==> src/rtl/poly_signal_generator.sv <==
// poly_signal_generator: N-voice tone/noise generator with a saturating
// volume mixer that drives a 1-bit PWM audio output.
//
// Register bus: write_strobe is a single-cycle write qualifier with no
// ready/backpressure; every strobed write is accepted on the clock edge that
// samples it. address = {voice index, sub-register}:
//   sub 0 stages the period low byte, sub 1 commits {data, staged low byte}
//   as the new period in one step, sub 2 sets volume, sub 3 sets
//   {noise_mode, enable}.
`timescale 1ns/1ps
module poly_signal_generator #(
  parameter int N_VOICES  = 4,
  parameter int PERIOD_W  = 12,
  parameter int PWM_W     = 8,
  parameter int MIX_SHIFT = 2,
  parameter int VIDX_W    = 2
) (
  input  logic                clk,
  input  logic                rst,
  input  logic                write_strobe,
  input  logic [VIDX_W+1:0]   address,
  input  logic [7:0]          data,
  output logic                signal_out,
  output logic [PWM_W-1:0]    mix_level,
  output logic [N_VOICES-1:0] voice_wave
);

  localparam int SUM_W   = 4 + $clog2(N_VOICES);
  localparam int SHIFT_W = SUM_W + MIX_SHIFT;
  localparam int CMP_W   = (SHIFT_W > PWM_W) ? SHIFT_W : PWM_W;

  // Write decode
  logic [VIDX_W-1:0] wr_voice;
  logic [1:0]        wr_sub;
  logic              wr_valid;

  // Per-voice configuration
  logic [PERIOD_W-1:0] period     [N_VOICES];
  logic [7:0]          staged_low [N_VOICES];
  logic [3:0]          vol        [N_VOICES];
  logic [N_VOICES-1:0] en;
  logic [N_VOICES-1:0] noise_mode;

  // Per-voice oscillator state
  logic [PERIOD_W-1:0] cnt [N_VOICES];
  logic [N_VOICES-1:0] wave;
  logic [N_VOICES-1:0] dis_now;

  // Shared noise source, mixer and PWM
  logic [14:0]      lfsr;
  logic [SUM_W-1:0] sum;
  logic [CMP_W-1:0] shifted;
  logic [PWM_W-1:0] mix_next;
  logic [PWM_W-1:0] pwm_cnt;
  logic [PWM_W-1:0] duty;

  assign wr_voice   = address[VIDX_W+1:2];
  assign wr_sub     = address[1:0];
  // Voice indices beyond the implemented voices are silently dropped.
  assign wr_valid   = write_strobe && (int'(wr_voice) < N_VOICES);
  assign voice_wave = wave;

  // Per-voice flag for a write that clears enable this cycle; it must beat a
  // coincident toggle so the voice goes silent immediately.
  always_comb begin
    dis_now = '0;
    for (int v = 0; v < N_VOICES; v++) begin
      dis_now[v] = wr_valid && (wr_voice == VIDX_W'(v)) &&
                   (wr_sub == 2'd3) && !data[0];
    end
  end

  // Register file: staged low byte, atomic period commit, volume, enable/mode.
  always_ff @(posedge clk) begin
    if (rst) begin
      for (int v = 0; v < N_VOICES; v++) begin
        period[v]     <= '0;
        staged_low[v] <= '0;
        vol[v]        <= '0;
      end
      en         <= '0;
      noise_mode <= '0;
    end else if (wr_valid) begin
      for (int v = 0; v < N_VOICES; v++) begin
        if (wr_voice == VIDX_W'(v)) begin
          case (wr_sub)
            2'd0: staged_low[v] <= data;
            2'd1: period[v]     <= {data[PERIOD_W-9:0], staged_low[v]};
            2'd2: vol[v]        <= data[3:0];
            2'd3: begin
              en[v]         <= data[0];
              noise_mode[v] <= data[1];
            end
            default: ;
          endcase
        end
      end
    end
  end

  // Voice oscillators: count to period, then wrap and toggle (tone) or
  // resample the LFSR (noise). >= lets a lowered period wrap right away.
  always_ff @(posedge clk) begin
    if (rst) begin
      for (int v = 0; v < N_VOICES; v++) begin
        cnt[v] <= '0;
      end
      wave <= '0;
    end else begin
      for (int v = 0; v < N_VOICES; v++) begin
        if (!en[v] || (period[v] == '0) || dis_now[v]) begin
          cnt[v]  <= '0;
          wave[v] <= 1'b0;
        end else if (cnt[v] >= period[v]) begin
          cnt[v]  <= '0;
          wave[v] <= noise_mode[v] ? lfsr[0] : ~wave[v];
        end else begin
          cnt[v] <= cnt[v] + PERIOD_W'(1);
        end
      end
    end
  end

  // Shared 15-bit Fibonacci LFSR (x^15 + x^14 + 1), advancing every cycle.
  always_ff @(posedge clk) begin
    if (rst) begin
      lfsr <= 15'h0001;
    end else begin
      lfsr <= {lfsr[13:0], lfsr[14] ^ lfsr[13]};
    end
  end

  // Mixer sum: gated volumes, scaled, then clipped to the PWM range.
  always_comb begin
    sum = '0;
    for (int v = 0; v < N_VOICES; v++) begin
      sum = sum + (wave[v] ? SUM_W'(vol[v]) : SUM_W'(0));
    end
    shifted = CMP_W'(sum) << MIX_SHIFT;
    if (shifted > CMP_W'({PWM_W{1'b1}})) begin
      mix_next = '1;
    end else begin
      mix_next = shifted[PWM_W-1:0];
    end
  end

  // Registered mix level.
  always_ff @(posedge clk) begin
    if (rst) begin
      mix_level <= '0;
    end else begin
      mix_level <= mix_next;
    end
  end

  // PWM: duty only changes at the end of a PWM period so no period is cut.
  always_ff @(posedge clk) begin
    if (rst) begin
      pwm_cnt    <= '0;
      duty       <= '0;
      signal_out <= 1'b0;
    end else begin
      pwm_cnt    <= pwm_cnt + PWM_W'(1);
      signal_out <= (pwm_cnt < duty);
      if (pwm_cnt == '1) begin
        duty <= mix_level;
      end
    end
  end

endmodule

==> config.mk <==
export PLATFORM = ihp-sg13g2
export DESIGN_NAME = poly_signal_generator
export DESIGN_NICKNAME = d
export VERILOG_FILES = /design/src/rtl/poly_signal_generator.sv
export SDC_FILE = /design/constraint.sdc
export NUM_CORES = 1
export LEC_CHECK = 0
export BUFFER_PORTS_ARGS = -buffer_cell sg13g2_buf_4
export CAP_MARGIN = 30
export CORE_ASPECT_RATIO = 1.4
export CORE_MARGIN = 20
export CORE_UTILIZATION = 50
export CTS_CLUSTER_DIAMETER = 40
export DETAILED_ROUTE_END_ITERATION = 12
export PLACE_DENSITY = 0.69
export SYNTH_ARGS = -nofsm -noshare
export SYNTH_HDL_FRONTEND = slang
export SYNTH_SLANG_ARGS = --single-unit
==> constraint.sdc <==
create_clock -name clk -period 1.3 [get_ports clk]
set_input_delay 0.13 -clock clk [delete_from_list [all_inputs] [get_ports clk]]
set_output_delay 0.13 -clock clk [all_outputs]
set_load 0.01 [all_outputs]
==> ihp-sg13g2_excerpts/config.mk <==
# Excerpt of ihp-sg13g2/config.mk
# A value set with ?= is a default, which the design's own settings replace.
export DONT_USE_CELLS += \
sg13g2_lgcp_1 \
sg13g2_sighold \
sg13g2_slgcp_1 \
sg13g2_dfrbp_2
export IO_PLACER_V ?= Metal2
export IO_PLACER_H ?= Metal3
export CORE_MARGIN ?= 17.5
export PLACE_DENSITY ?= 0.65
export MIN_ROUTING_LAYER    ?= Metal2
export MAX_ROUTING_LAYER    ?= Metal5
==> ihp-sg13g2_excerpts/tech.lef <==
# Excerpt of ihp-sg13g2/lef/sg13g2_tech.lef
LAYER Metal2
  TYPE ROUTING ;
  DIRECTION VERTICAL ;
  PITCH 0.48 ;
  WIDTH 0.20 ;
END Metal2
LAYER Metal3
  TYPE ROUTING ;
  DIRECTION HORIZONTAL ;
  PITCH 0.42 ;
  WIDTH 0.20 ;
END Metal3
LAYER Metal4
  TYPE ROUTING ;
  DIRECTION VERTICAL ;
  PITCH 0.48 ;
  WIDTH 0.20 ;
END Metal4
LAYER Metal5
  TYPE ROUTING ;
  DIRECTION HORIZONTAL ;
  PITCH 0.42 ;
  WIDTH 0.20 ;
END Metal5
# Excerpt of ihp-sg13g2/lef/sg13g2_stdcell.lef
SITE CoreSite
  CLASS CORE ;
  SIZE 0.48 BY 3.78 ;
END CoreSite
==> ihp-sg13g2_excerpts/setRC.tcl <==
# Excerpt of ihp-sg13g2/setRC.tcl
# Resistance in kohm and capacitance in pF, per um of wire. Final timing uses extracted values instead.
set_layer_rc -layer Metal2 -resistance 2.53519E-03 -capacitance 1.69121E-04
set_layer_rc -layer Metal3 -resistance 1.54329E-03 -capacitance 1.82832E-04
set_layer_rc -layer Metal4 -resistance 6.31424E-04 -capacitance 1.66454E-04
set_layer_rc -layer Metal5 -resistance 6.84051E-04 -capacitance 8.57431E-05
set_wire_rc -signal -resistance 2.07259E-03 -capacitance 1.73072E-04
set_wire_rc -clock -resistance 2.48603E-03 -capacitance 1.44812E-04
==> ihp-sg13g2_excerpts/cells.lib <==
/* Excerpt of the cell library that the flow read, with its values unchanged. Cells: for some kinds
   of gate, the type with the most instances after synthesis. Some cells of the worst setup path
   after layout are included. Delay tables are given for some arcs of that path, cut to the rows and
   columns near its slews and loads. Everything else is left out. */
/* ihp-sg13g2/lib/sg13g2_stdcell_typ_1p20V_25C.lib */
library (sg13g2_stdcell_typ_1p20V_25C) {
  delay_model : table_lookup;
  capacitive_load_unit (1,pf);
  leakage_power_unit : "1pW";
  time_unit : "1ns";
  voltage_unit : "1V";
  nom_temperature : 25;
  nom_voltage : 1.2;
  operating_conditions (sg13g2_stdcell_typ_1p20V_25C) {
    process : 1;
    temperature : 25;
    voltage : 1.2;
  }
  lu_table_template (TIMING_DELAY_7x7ds1) {
    variable_1 : input_net_transition;
    variable_2 : total_output_net_capacitance;
  }
  cell (sg13g2_buf_8) {
    area : 23.5872;
    pin (X) {
      direction : "output";
      function : "A";
      timing () {
        related_pin : "A";
        timing_sense : positive_unate;
        timing_type : combinational;
        cell_rise (TIMING_DELAY_7x7ds1) {
          index_1 ("0.0186, 0.0966");
          index_2 ("0.001, 0.1872");
          values ( \
            "0.0558704, 0.128711", \
            "0.0936785, 0.167695" \
          );
        }
      }
    }
    pin (A) {
      direction : "input";
      capacitance : 0.00856578;
      rise_capacitance : 0.00870885;
      fall_capacitance : 0.00842272;
    }
  }
  cell (sg13g2_dfrbpq_1) {
    area : 48.9888;
    cell_leakage_power : 510.516;
    pin (Q) {
      direction : "output";
      function : "IQ";
    }
    pin (CLK) {
      direction : "input";
      capacitance : 0.00276968;
      rise_capacitance : 0.00296935;
      fall_capacitance : 0.00253673;
    }
    pin (D) {
      direction : "input";
      capacitance : 0.00141962;
      rise_capacitance : 0.00140953;
      fall_capacitance : 0.00142972;
    }
    pin (RESET_B) {
      direction : "input";
      capacitance : 0.00508666;
      rise_capacitance : 0.00509659;
      fall_capacitance : 0.00507838;
    }
    ff (IQ,IQN) {
      clear : "RESET_B'";
      clocked_on : "CLK";
      next_state : "D";
    }
  }
  cell (sg13g2_mux2_1) {
    area : 18.144;
    cell_leakage_power : 246.339;
    pin (X) {
      direction : "output";
      function : "(!S*A0)+(S*A1)";
    }
    pin (A0) {
      direction : "input";
      capacitance : 0.00278055;
      rise_capacitance : 0.00282301;
      fall_capacitance : 0.00273808;
    }
    pin (A1) {
      direction : "input";
      capacitance : 0.00288461;
      rise_capacitance : 0.0029269;
      fall_capacitance : 0.00284232;
    }
    pin (S) {
      direction : "input";
      capacitance : 0.00505031;
      rise_capacitance : 0.00509659;
      fall_capacitance : 0.00500403;
    }
  }
  cell (sg13g2_nand2_1) {
    area : 7.2576;
    cell_leakage_power : 81.2456;
    pin (Y) {
      direction : "output";
      function : "!(A*B)";
    }
    pin (A) {
      direction : "input";
      capacitance : 0.00288593;
      rise_capacitance : 0.00292764;
      fall_capacitance : 0.00284422;
    }
    pin (B) {
      direction : "input";
      capacitance : 0.00297812;
      rise_capacitance : 0.00309603;
      fall_capacitance : 0.0028602;
    }
  }
  cell (sg13g2_nand3_1) {
    area : 9.072;
    pin (Y) {
      direction : "output";
      function : "!(A*B*C)";
      timing () {
        related_pin : "C";
        timing_sense : negative_unate;
        timing_type : combinational;
        cell_fall (TIMING_DELAY_7x7ds1) {
          index_1 ("0.0186, 0.0966");
          index_2 ("0.001, 0.0234");
          values ( \
            "0.0571511, 0.192513", \
            "0.0828929, 0.223763" \
          );
        }
      }
    }
    pin (A) {
      direction : "input";
      capacitance : 0.00287977;
      rise_capacitance : 0.00291574;
      fall_capacitance : 0.0028438;
    }
    pin (B) {
      direction : "input";
      capacitance : 0.00300949;
      rise_capacitance : 0.00311491;
      fall_capacitance : 0.00290407;
    }
    pin (C) {
      direction : "input";
      capacitance : 0.00297917;
      rise_capacitance : 0.00310025;
      fall_capacitance : 0.00285809;
    }
  }
  cell (sg13g2_nor2b_1) {
    area : 9.072;
    cell_leakage_power : 130.258;
    pin (Y) {
      direction : "output";
      function : "!(A+!B_N)";
    }
    pin (A) {
      direction : "input";
      capacitance : 0.00292348;
      rise_capacitance : 0.00299738;
      fall_capacitance : 0.00284958;
    }
    pin (B_N) {
      direction : "input";
      capacitance : 0.00226593;
      rise_capacitance : 0.00229613;
      fall_capacitance : 0.00223574;
    }
  }
  cell (sg13g2_nor3_1) {
    area : 9.072;
    pin (Y) {
      direction : "output";
      function : "!(A+B+C)";
      timing () {
        related_pin : "B";
        timing_sense : negative_unate;
        timing_type : combinational;
        cell_rise (TIMING_DELAY_7x7ds1) {
          index_1 ("0.0186, 0.0966");
          index_2 ("0.001, 0.0234, 0.039");
          values ( \
            "0.0713288, 0.270165, 0.406929", \
            "0.0964829, 0.298894, 0.436026" \
          );
        }
      }
    }
    pin (A) {
      direction : "input";
      capacitance : 0.00301098;
      rise_capacitance : 0.00297013;
      fall_capacitance : 0.00305182;
    }
    pin (B) {
      direction : "input";
      capacitance : 0.00302226;
      rise_capacitance : 0.00301265;
      fall_capacitance : 0.00303188;
    }
    pin (C) {
      direction : "input";
      capacitance : 0.00289876;
      rise_capacitance : 0.00297618;
      fall_capacitance : 0.00282134;
    }
  }
  cell (sg13g2_o21ai_1) {
    area : 9.072;
    cell_leakage_power : 126.64;
    pin (Y) {
      direction : "output";
      function : "!((A1+A2)*B1)";
    }
    pin (A1) {
      direction : "input";
      capacitance : 0.00337155;
      rise_capacitance : 0.00346418;
      fall_capacitance : 0.00327892;
    }
    pin (A2) {
      direction : "input";
      capacitance : 0.0033406;
      rise_capacitance : 0.00352754;
      fall_capacitance : 0.00315366;
    }
    pin (B1) {
      direction : "input";
      capacitance : 0.00320963;
      rise_capacitance : 0.00329962;
      fall_capacitance : 0.00311964;
    }
  }
  cell (sg13g2_xor2_1) {
    area : 14.5152;
    pin (X) {
      direction : "output";
      function : "(A^B)";
      timing () {
        related_pin : "B";
        timing_sense : non_unate;
        timing_type : combinational;
        cell_rise (TIMING_DELAY_7x7ds1) {
          index_1 ("0.0186, 0.0966");
          index_2 ("0.001, 0.0234, 0.039");
          values ( \
            "0.0503842, 0.183117, 0.273298", \
            "0.0767082, 0.215298, 0.305925" \
          );
        }
      }
    }
    pin (A) {
      direction : "input";
      capacitance : 0.00574527;
      rise_capacitance : 0.00581365;
      fall_capacitance : 0.00567688;
    }
    pin (B) {
      direction : "input";
      capacitance : 0.00513561;
      rise_capacitance : 0.00521677;
      fall_capacitance : 0.00505445;
    }
  }
}
=== Yosys cells after proc, flatten, opt, wreduce, memory -nomap -nowiden ===
Memories as Yosys holds them, arrays and structs flattened.
Cells that the tools add are included.

* Flip-flop bits (word level): 52
* Bits in latches: 0
* Bits in writable memories: 144
* ROM bits: 0
* Output and inout bits: 13
* Word-level logic and storage cells: 239
* Memories kept: 4

{| class="wikitable"
|+ Memories
! name !! words !! width !! read ports !! clocked after memory_dff !! wr ports !! RTL line !! source
|-
| cnt || 4 || 12 || 4 || 0 || 4 || 45 || <nowiki>logic [PERIOD_W-1:0] cnt [N_VOICES];</nowiki>
|-
| period || 4 || 12 || 4 || 0 || 4 || 38 || <nowiki>logic [PERIOD_W-1:0] period [N_VOICES];</nowiki>
|-
| staged_low || 4 || 8 || 4 || 0 || 4 || 39 || <nowiki>logic [7:0] staged_low [N_VOICES];</nowiki>
|-
| vol || 4 || 4 || 4 || 0 || 4 || 40 || <nowiki>logic [3:0] vol [N_VOICES];</nowiki>
|}

* Add/subtract/negate cells: 8
* $mul: 0
* Divide/modulo/power cells: 0
* Order comparisons: 5
* Eq/ne operators: 7
* Shifts and indexed selects: 0
* Multiplexer cells: 129
* Bitwise logic cells: 29
* Reductions and logical operators: 39

{| class="wikitable"
|+ Operators with widths
! kind !! count
|-
| 12-bit two-way mux || 16
|-
| 1-bit two-way mux || 101
|-
| 12-bit by 1-bit adder with 12-bit output (second input constant) || 4
|-
| 12-bit >= comparator || 4
|-
| 12-bit logical NOT || 4
|-
| 4-bit two-way mux || 8
|-
| 8-bit two-way mux || 4
|-
| 1-bit bitwise OR || 24
|-
| 1-bit logical AND || 12
|-
| 3-bit AND reduction || 4
|-
| 8-bit by 1-bit adder with 8-bit output (second input constant) || 1
|-
| 2-bit equality test (second input constant) || 4
|-
| 8-bit equality test (second input constant) || 1
|-
| 1-bit logical OR || 8
|-
| 8-bit less-than comparator || 1
|-
| 2-bit OR reduction || 4
|-
| 5-bit by 4-bit adder with 6-bit output || 1
|-
| 6-bit by 4-bit adder with 6-bit output || 1
|-
| 4-bit by 4-bit adder with 5-bit output || 1
|-
| 1-bit logical NOT || 5
|-
| 2-bit by 1-bit equality test with 1-bit output (second input constant) || 2
|-
| 2-bit logical NOT || 2
|-
| 1-bit NOT || 4
|-
| 1-bit XOR || 1
|}

=== Depth between registers and ports, before layout ===
* Depth after elaboration: 11
* Mapped depth: 11
* Mapped depth without buffers: 8

=== Worst setup path before layout ===
No wires, ideal clock.

* Path kind: flip-flop to flip-flop
* Start: register wave[2], in the netlist voice_wave[2]
* End: register mix_level[6]
* Library setup time: 0.126 ns
* Arrival: 1.272 ns
* Slack: -0.097 ns
* Stages on the path, launching flop included: 10
* Path buffers: 1
* Clock period less this slack: 1.397 ns
* Cells stage by stage: dfrbpq_1 > buf_16 > nand4_1 > a21oi_2 > xnor2_1 > xnor2_1 > o21ai_1 > nand4_1 > and3_1 > nor3_2

* Word-level cells in the longest chain between the ends: 3

{| class="wikitable"
|+ Ends and longest elaborated chain
! element !! RTL line !! source
|-
| start: declaration || 46 || <nowiki>logic [N_VOICES-1:0] wave;</nowiki>
|-
| start signal: indexed assignment || 116 || <nowiki>wave[v] <= noise_mode[v] ? lfsr[0] : ~wave[v];</nowiki>
|-
| 4-bit two-way mux || 137 || <nowiki>sum = sum + (wave[v] ? SUM_W'(vol[v]) : SUM_W'(0));</nowiki>
|-
| 5-bit by 4-bit adder with 6-bit output || 137 ||
|-
| 6-bit by 4-bit adder with 6-bit output || 137 ||
|-
| end signal: assignment || 152 || <nowiki>mix_level <= mix_next;</nowiki>
|-
| end: declaration || 24 || <nowiki>output logic [PWM_W-1:0] mix_level,</nowiki>
|}

Every way passes these cells.
A chain may end at the register's enable or synchronous reset.

=== Worst setup path in the final report ===
* Start: register wave[2], in the netlist voice_wave[2]
* End: register mix_level[5]

The elaborated chain is that of the path after synthesis.

=== Cells and area after synthesis, for the excerpt's cell types ===
{| class="wikitable"
|+ Cells by type
! cell type !! count !! total area (um^2)
|-
| dfrbpq_1 || 192 || 9405.8
|-
| nor2b_1 || 101 || 916.3
|-
| nand2_1 || 82 || 595.1
|-
| mux2_1 || 81 || 1469.7
|-
| o21ai_1 || 66 || 598.8
|-
| nand3_1 || 36 || 326.6
|-
| xor2_1 || 21 || 304.8
|-
| nor3_1 || 10 || 90.7
|-
| buf_8 || 1 || 23.6
|-
| types not in the excerpt (27) || 419 || 3975.0
|-
| total || 1009 || 17706.4
|}

=== Cell delays on the worst setup path of the routed design ===
Loads are pin plus wire capacitance. Wire resistance can move a delay away from a plain table lookup.

* Path kind: flip-flop to flip-flop
* Launch clock arrival: 0.3764 ns

{| class="wikitable"
|+ Arc by arc
! cell type !! arc !! edge in and out !! wire delay to the input (ns) !! input slew (ns) !! fanout !! load capacitance (pF) !! cell delay (ns) !! output arrival (ns)
|-
| dfrbpq_2 || CLK -> Q || rise -> rise || 0.0000 || 0.0261 || 8 || 0.0386 || 0.2299 || 0.6064
|-
| buf_8 || A -> X || rise -> rise || 0.0002 || 0.0884 || 2 || 0.0091 || 0.0929 || 0.6995
|-
| nand2_2 || A -> Y || rise -> fall || 0.0000 || 0.0216 || 2 || 0.0086 || 0.0453 || 0.7448
|-
| xor2_1 || B -> X || fall -> rise || 0.0001 || 0.0401 || 3 || 0.0112 || 0.1188 || 0.8637
|-
| buf_1 || A -> X || rise -> rise || 0.0001 || 0.1177 || 1 || 0.0029 || 0.0942 || 0.9579
|-
| or2_1 || B -> X || rise -> rise || 0.0000 || 0.0258 || 1 || 0.0057 || 0.0690 || 1.0269
|-
| a221oi_1 || A1 -> Y || rise -> fall || 0.0000 || 0.0341 || 1 || 0.0042 || 0.0731 || 1.1000
|-
| o21ai_1 || A1 -> Y || fall -> rise || 0.0000 || 0.0840 || 2 || 0.0086 || 0.1452 || 1.2452
|-
| buf_1 || A -> X || rise -> rise || 0.0001 || 0.1196 || 1 || 0.0044 || 0.0992 || 1.3446
|-
| nand3_1 || C -> Y || rise -> fall || 0.0000 || 0.0313 || 2 || 0.0073 || 0.0999 || 1.4445
|-
| and3_1 || A -> X || fall -> fall || 0.0000 || 0.0977 || 1 || 0.0037 || 0.1024 || 1.5470
|-
| nor3_1 || B -> Y || fall -> rise || 0.0000 || 0.0250 || 1 || 0.0021 || 0.0832 || 1.6301
|}

* Arrival: 1.6302 ns
* Required time: 1.5423 ns
* Slack: -0.0879 ns

==> impl_metrics.tcl <==
set metrics [dict create \
    io_pins 28 \
    drt-pass1-iter-count 4 \
    grt_pass1_vias 7429 \
    p_leak_uw 0.9114 \
    htreeDepth 5 \
    holdCritPathClass "input port to flop" \
    start_util 0.5083 \
    clockBufferDepth 3 \
    status "finished, violations left" \
    dieArea_um2 52280 \
    finalMaxSlewViolations 0 \
    vias_per_cell 5.321 \
    peakVddDrop_mv 6.781 \
    worstMarginPinSlew_ns 0.2375 \
    worstSetupEndpointType "flop" \
    drv_fanout 1 \
    die_w_um 199.0 \
    cts_tree "built" \
    insertion_delay_ns 0.38 \
    syn_avg_cell_area_um2 17.55 \
    worstHoldStart "address[0]" \
    path_class "flop to flop" \
    r2r_start "voice_wave[2]" \
    power_density_nw_per_um2 626.0 \
    totalWireLength_um 29230 \
    worstPathMaxFanout 8 \
    fin_crit_sh 1.068 \
    cts.clk_slew.worst_paths_ns 0.03 \
    critPathMaxStageDelay_ns 0.23 \
    layout_min_cycle_time_ns 1.388 \
    synth-seq-cells 192 \
    ff_latch_area_um2 9428 \
    tap_cells 0 \
    fin_util 0.6340 \
    finalSetupViolCount 5 \
    die_h_um 262.7 \
    syn_area_um2 17710 \
    synth_cells 1009 \
    cts-root-buf "buf_8" \
    hpwlAfterDp_um 22060 \
    power.total_uw 13820 \
    rrSetupSlack_ns -0.09 \
    diodes 0 \
    maxCapViolations 0 \
    r2r-end "mix_level[5]" \
    rsz0062_at_grt "true" \
    area_delta_synth_final_pct 24.72 \
    violations "fanout limit, setup timing" \
    synth_cell_types 36 \
    numCtsBuffers 49 \
    fillers 1787 \
    clock-sinks 192 \
    finalNetCount 1388 \
    placedCellCount 1289 \
    globalRouteTotalUtil 0.07663 \
    place_congestion 0.4753 \
    critPathLaunchType "flop" \
    whs_path_depth 3 \
    core_um2 34830 \
    timing_hold_violations_final 0 \
    multi_input_area_um2 7755 \
    min_to "period[3][8]" \
    finClkSkew_ns 0.007968 \
    drive_above_1_share 0.1334 \
    cp.buffers_inverters 3 \
    ys.warnings.count 1 \
    crit_family "simple AND/OR/NAND/NOR gates" \
    row_count 58 \
    drt_iter0_drc 325 \
    vias 7300 \
    r2r_cells 11 \
    ys_seq_area_frac 0.5312 \
    port_buffers 25 \
    drc 0 \
    grt_overflow_total 0 \
    crit_chain "buf_8, nand2_2, xor2_1, buf_1, or2_1, a221oi_1, o21ai_1, buf_1, nand3_1, and3_1, nor3_1" \
    grt_max_degree 17 \
    required_ns 1.54 \
    slew_headroom 0.9053 \
    grt_first_pass_wirelength_um 47130 \
    antenna_left 0 \
    layout.cells.non_filler 1372 \
    critical_path_arrival_ns 1.63 \
    antenna_found_initial 0 \
    fmax_mhz 720.5 \
    setup_ws_ns -0.08787 \
    cp_slowest_cell "dfrbpq_2" \
    cpMostUsedCell "buf_1" \
    wire_per_inst_um 21.30 \
]
-- cell usage in the layout, fill, tap and decap left out, types with 18 or more instances in the layout --
cell type / count
nand3_1: 36
xnor2_1: 54
mux2_1: 81
buf_1: 125
buf_2: 18
nor2b_1: 98
nor2_1: 48
o21ai_1: 66
inv_1: 48
nand2_1: 74
nor2_2: 42
buf_8: 40
buf_4: 26
tiehi: 192
nand2b_1: 33
a21oi_1: 30
xor2_1: 21
dfrbpq_1: 180
-- worst max-delay path by stage --
stage,from,to,slack (ns),cells past startpoint
2_1_floorplan,voice_wave[1],mix_level[6],-0.03,9
3_3_place_gp,voice_wave[2],mix_level[6],-0.05,9
3_5_place_dp,voice_wave[2],mix_level[6],-0.11,9
4_1_cts,voice_wave[2],mix_level[6],-0.12,9
5_1_grt,voice_wave[2],mix_level[5],-0.24,11
6_report,voice_wave[2],mix_level[5],-0.09,11
-- registers in the layout, summed over array words and instances, names as in the netlist --
register / flops
cnt: 48
duty: 6
en: 4
lfsr: 15
mix_level: 6
noise_mode: 4
period: 48
pwm_cnt: 8
signal_out: 1
staged_low: 32
voice_wave: 4
vol: 16
-- cell type report --
cell class | instances | area share
clock buffer | 50 | 0.06844
inverter | 48 | 0.01183
multi-input combinational | 706 | 0.3512
sequential | 192 | 0.4269
tie | 194 | 0.06376
timing repair buffer | 182 | 0.07789
-- layer usage --
metal   wire length, µm  vias to the layer above  part of all wire  GRT usage
Metal1                -                     4046                 -          -
Metal2            17570                     3140              0.60     0.2114
Metal3            10960                      114              0.37     0.1061
Metal4              697                        0             0.024  0.0005904
Metal5                0                        -                 0          0
-- power breakdown --
group / internal, µW / switching (µW)
logic: 107 / 207
registers: 8050 / 19.8
clock network: 3660 / 1780
-- cell families after synthesis --
| kind of cell | Yosys count | synth area share |
|---|---|---|
| buffers and inverters | 109 | 0.04427 |
| other | 2 | 0.0008198 |
| DFF | 192 | 0.5312 |
| xor gates and xnor gates | 75 | 0.06148 |
| and+or+nand+nor | 417 | 0.2035 |
| AOI/OAI and AO/OA | 133 | 0.07571 |
| muxes | 81 | 0.08300 |
-- Yosys cell counts (all sizes together) --
library cell / count / area share
nand2b: 34 / 0.017
o21ai: 66 / 0.034
a221oi: 16 / 0.013
nand3b: 3 / 0.0022
nor2b: 101 / 0.052
a22oi: 10 / 0.0061
nor4: 13 / 0.0080
tielo: 1 / 0.00041
buf: 61 / 0.030
inv: 48 / 0.015
and4: 2 / 0.0016
xor2: 21 / 0.017
xnor2: 54 / 0.044
a21oi: 36 / 0.019
nand2: 86 / 0.036
or2: 4 / 0.0020
or4: 1 / 0.00082
a21o: 5 / 0.0036
nor2: 90 / 0.037
and3: 10 / 0.0072
mux2: 81 / 0.083
or3: 2 / 0.0014
nand4: 11 / 0.0068
and2: 13 / 0.0067
tiehi: 1 / 0.00041
nor3: 11 / 0.0060
nand3: 36 / 0.018
dfrbpq: 192 / 0.53
-- timing repair --
action,4_1_cts,5_1_grt
hold buffers,7,0
hold endpoints to repair,30,0
cloned,0,0
gates resized for setup,33,51
endpoints found under the setup margin,32,64
pin swaps,39,56
setup buffers,18,10
-- tightest hold or removal path: cells and delay by family --
family,cells,cell delay (ns)
AND/OR/NAND/NOR,1,0.10
buffers and inverters,1,0.07
AO/OA/AOI/OAI,1,0.07
-- through the flow --
step                      instance area [µm²]  setup TNS, ns  hold WS, ns  worst slack (ns)
after CTS                               21810        -0.3938      0.03916           -0.1153
final                                   22080        -0.3182      0.04992          -0.08787
after floorplan                         19110       -0.03451       0.2256          -0.03451
after global routing                    22080         -2.758      0.05101           -0.2430
after detailed placement                19920        -0.4652       0.2519           -0.1070
after global placement                  19920        -0.1053       0.2498          -0.04974
Power figures use the tool's default switching activity.
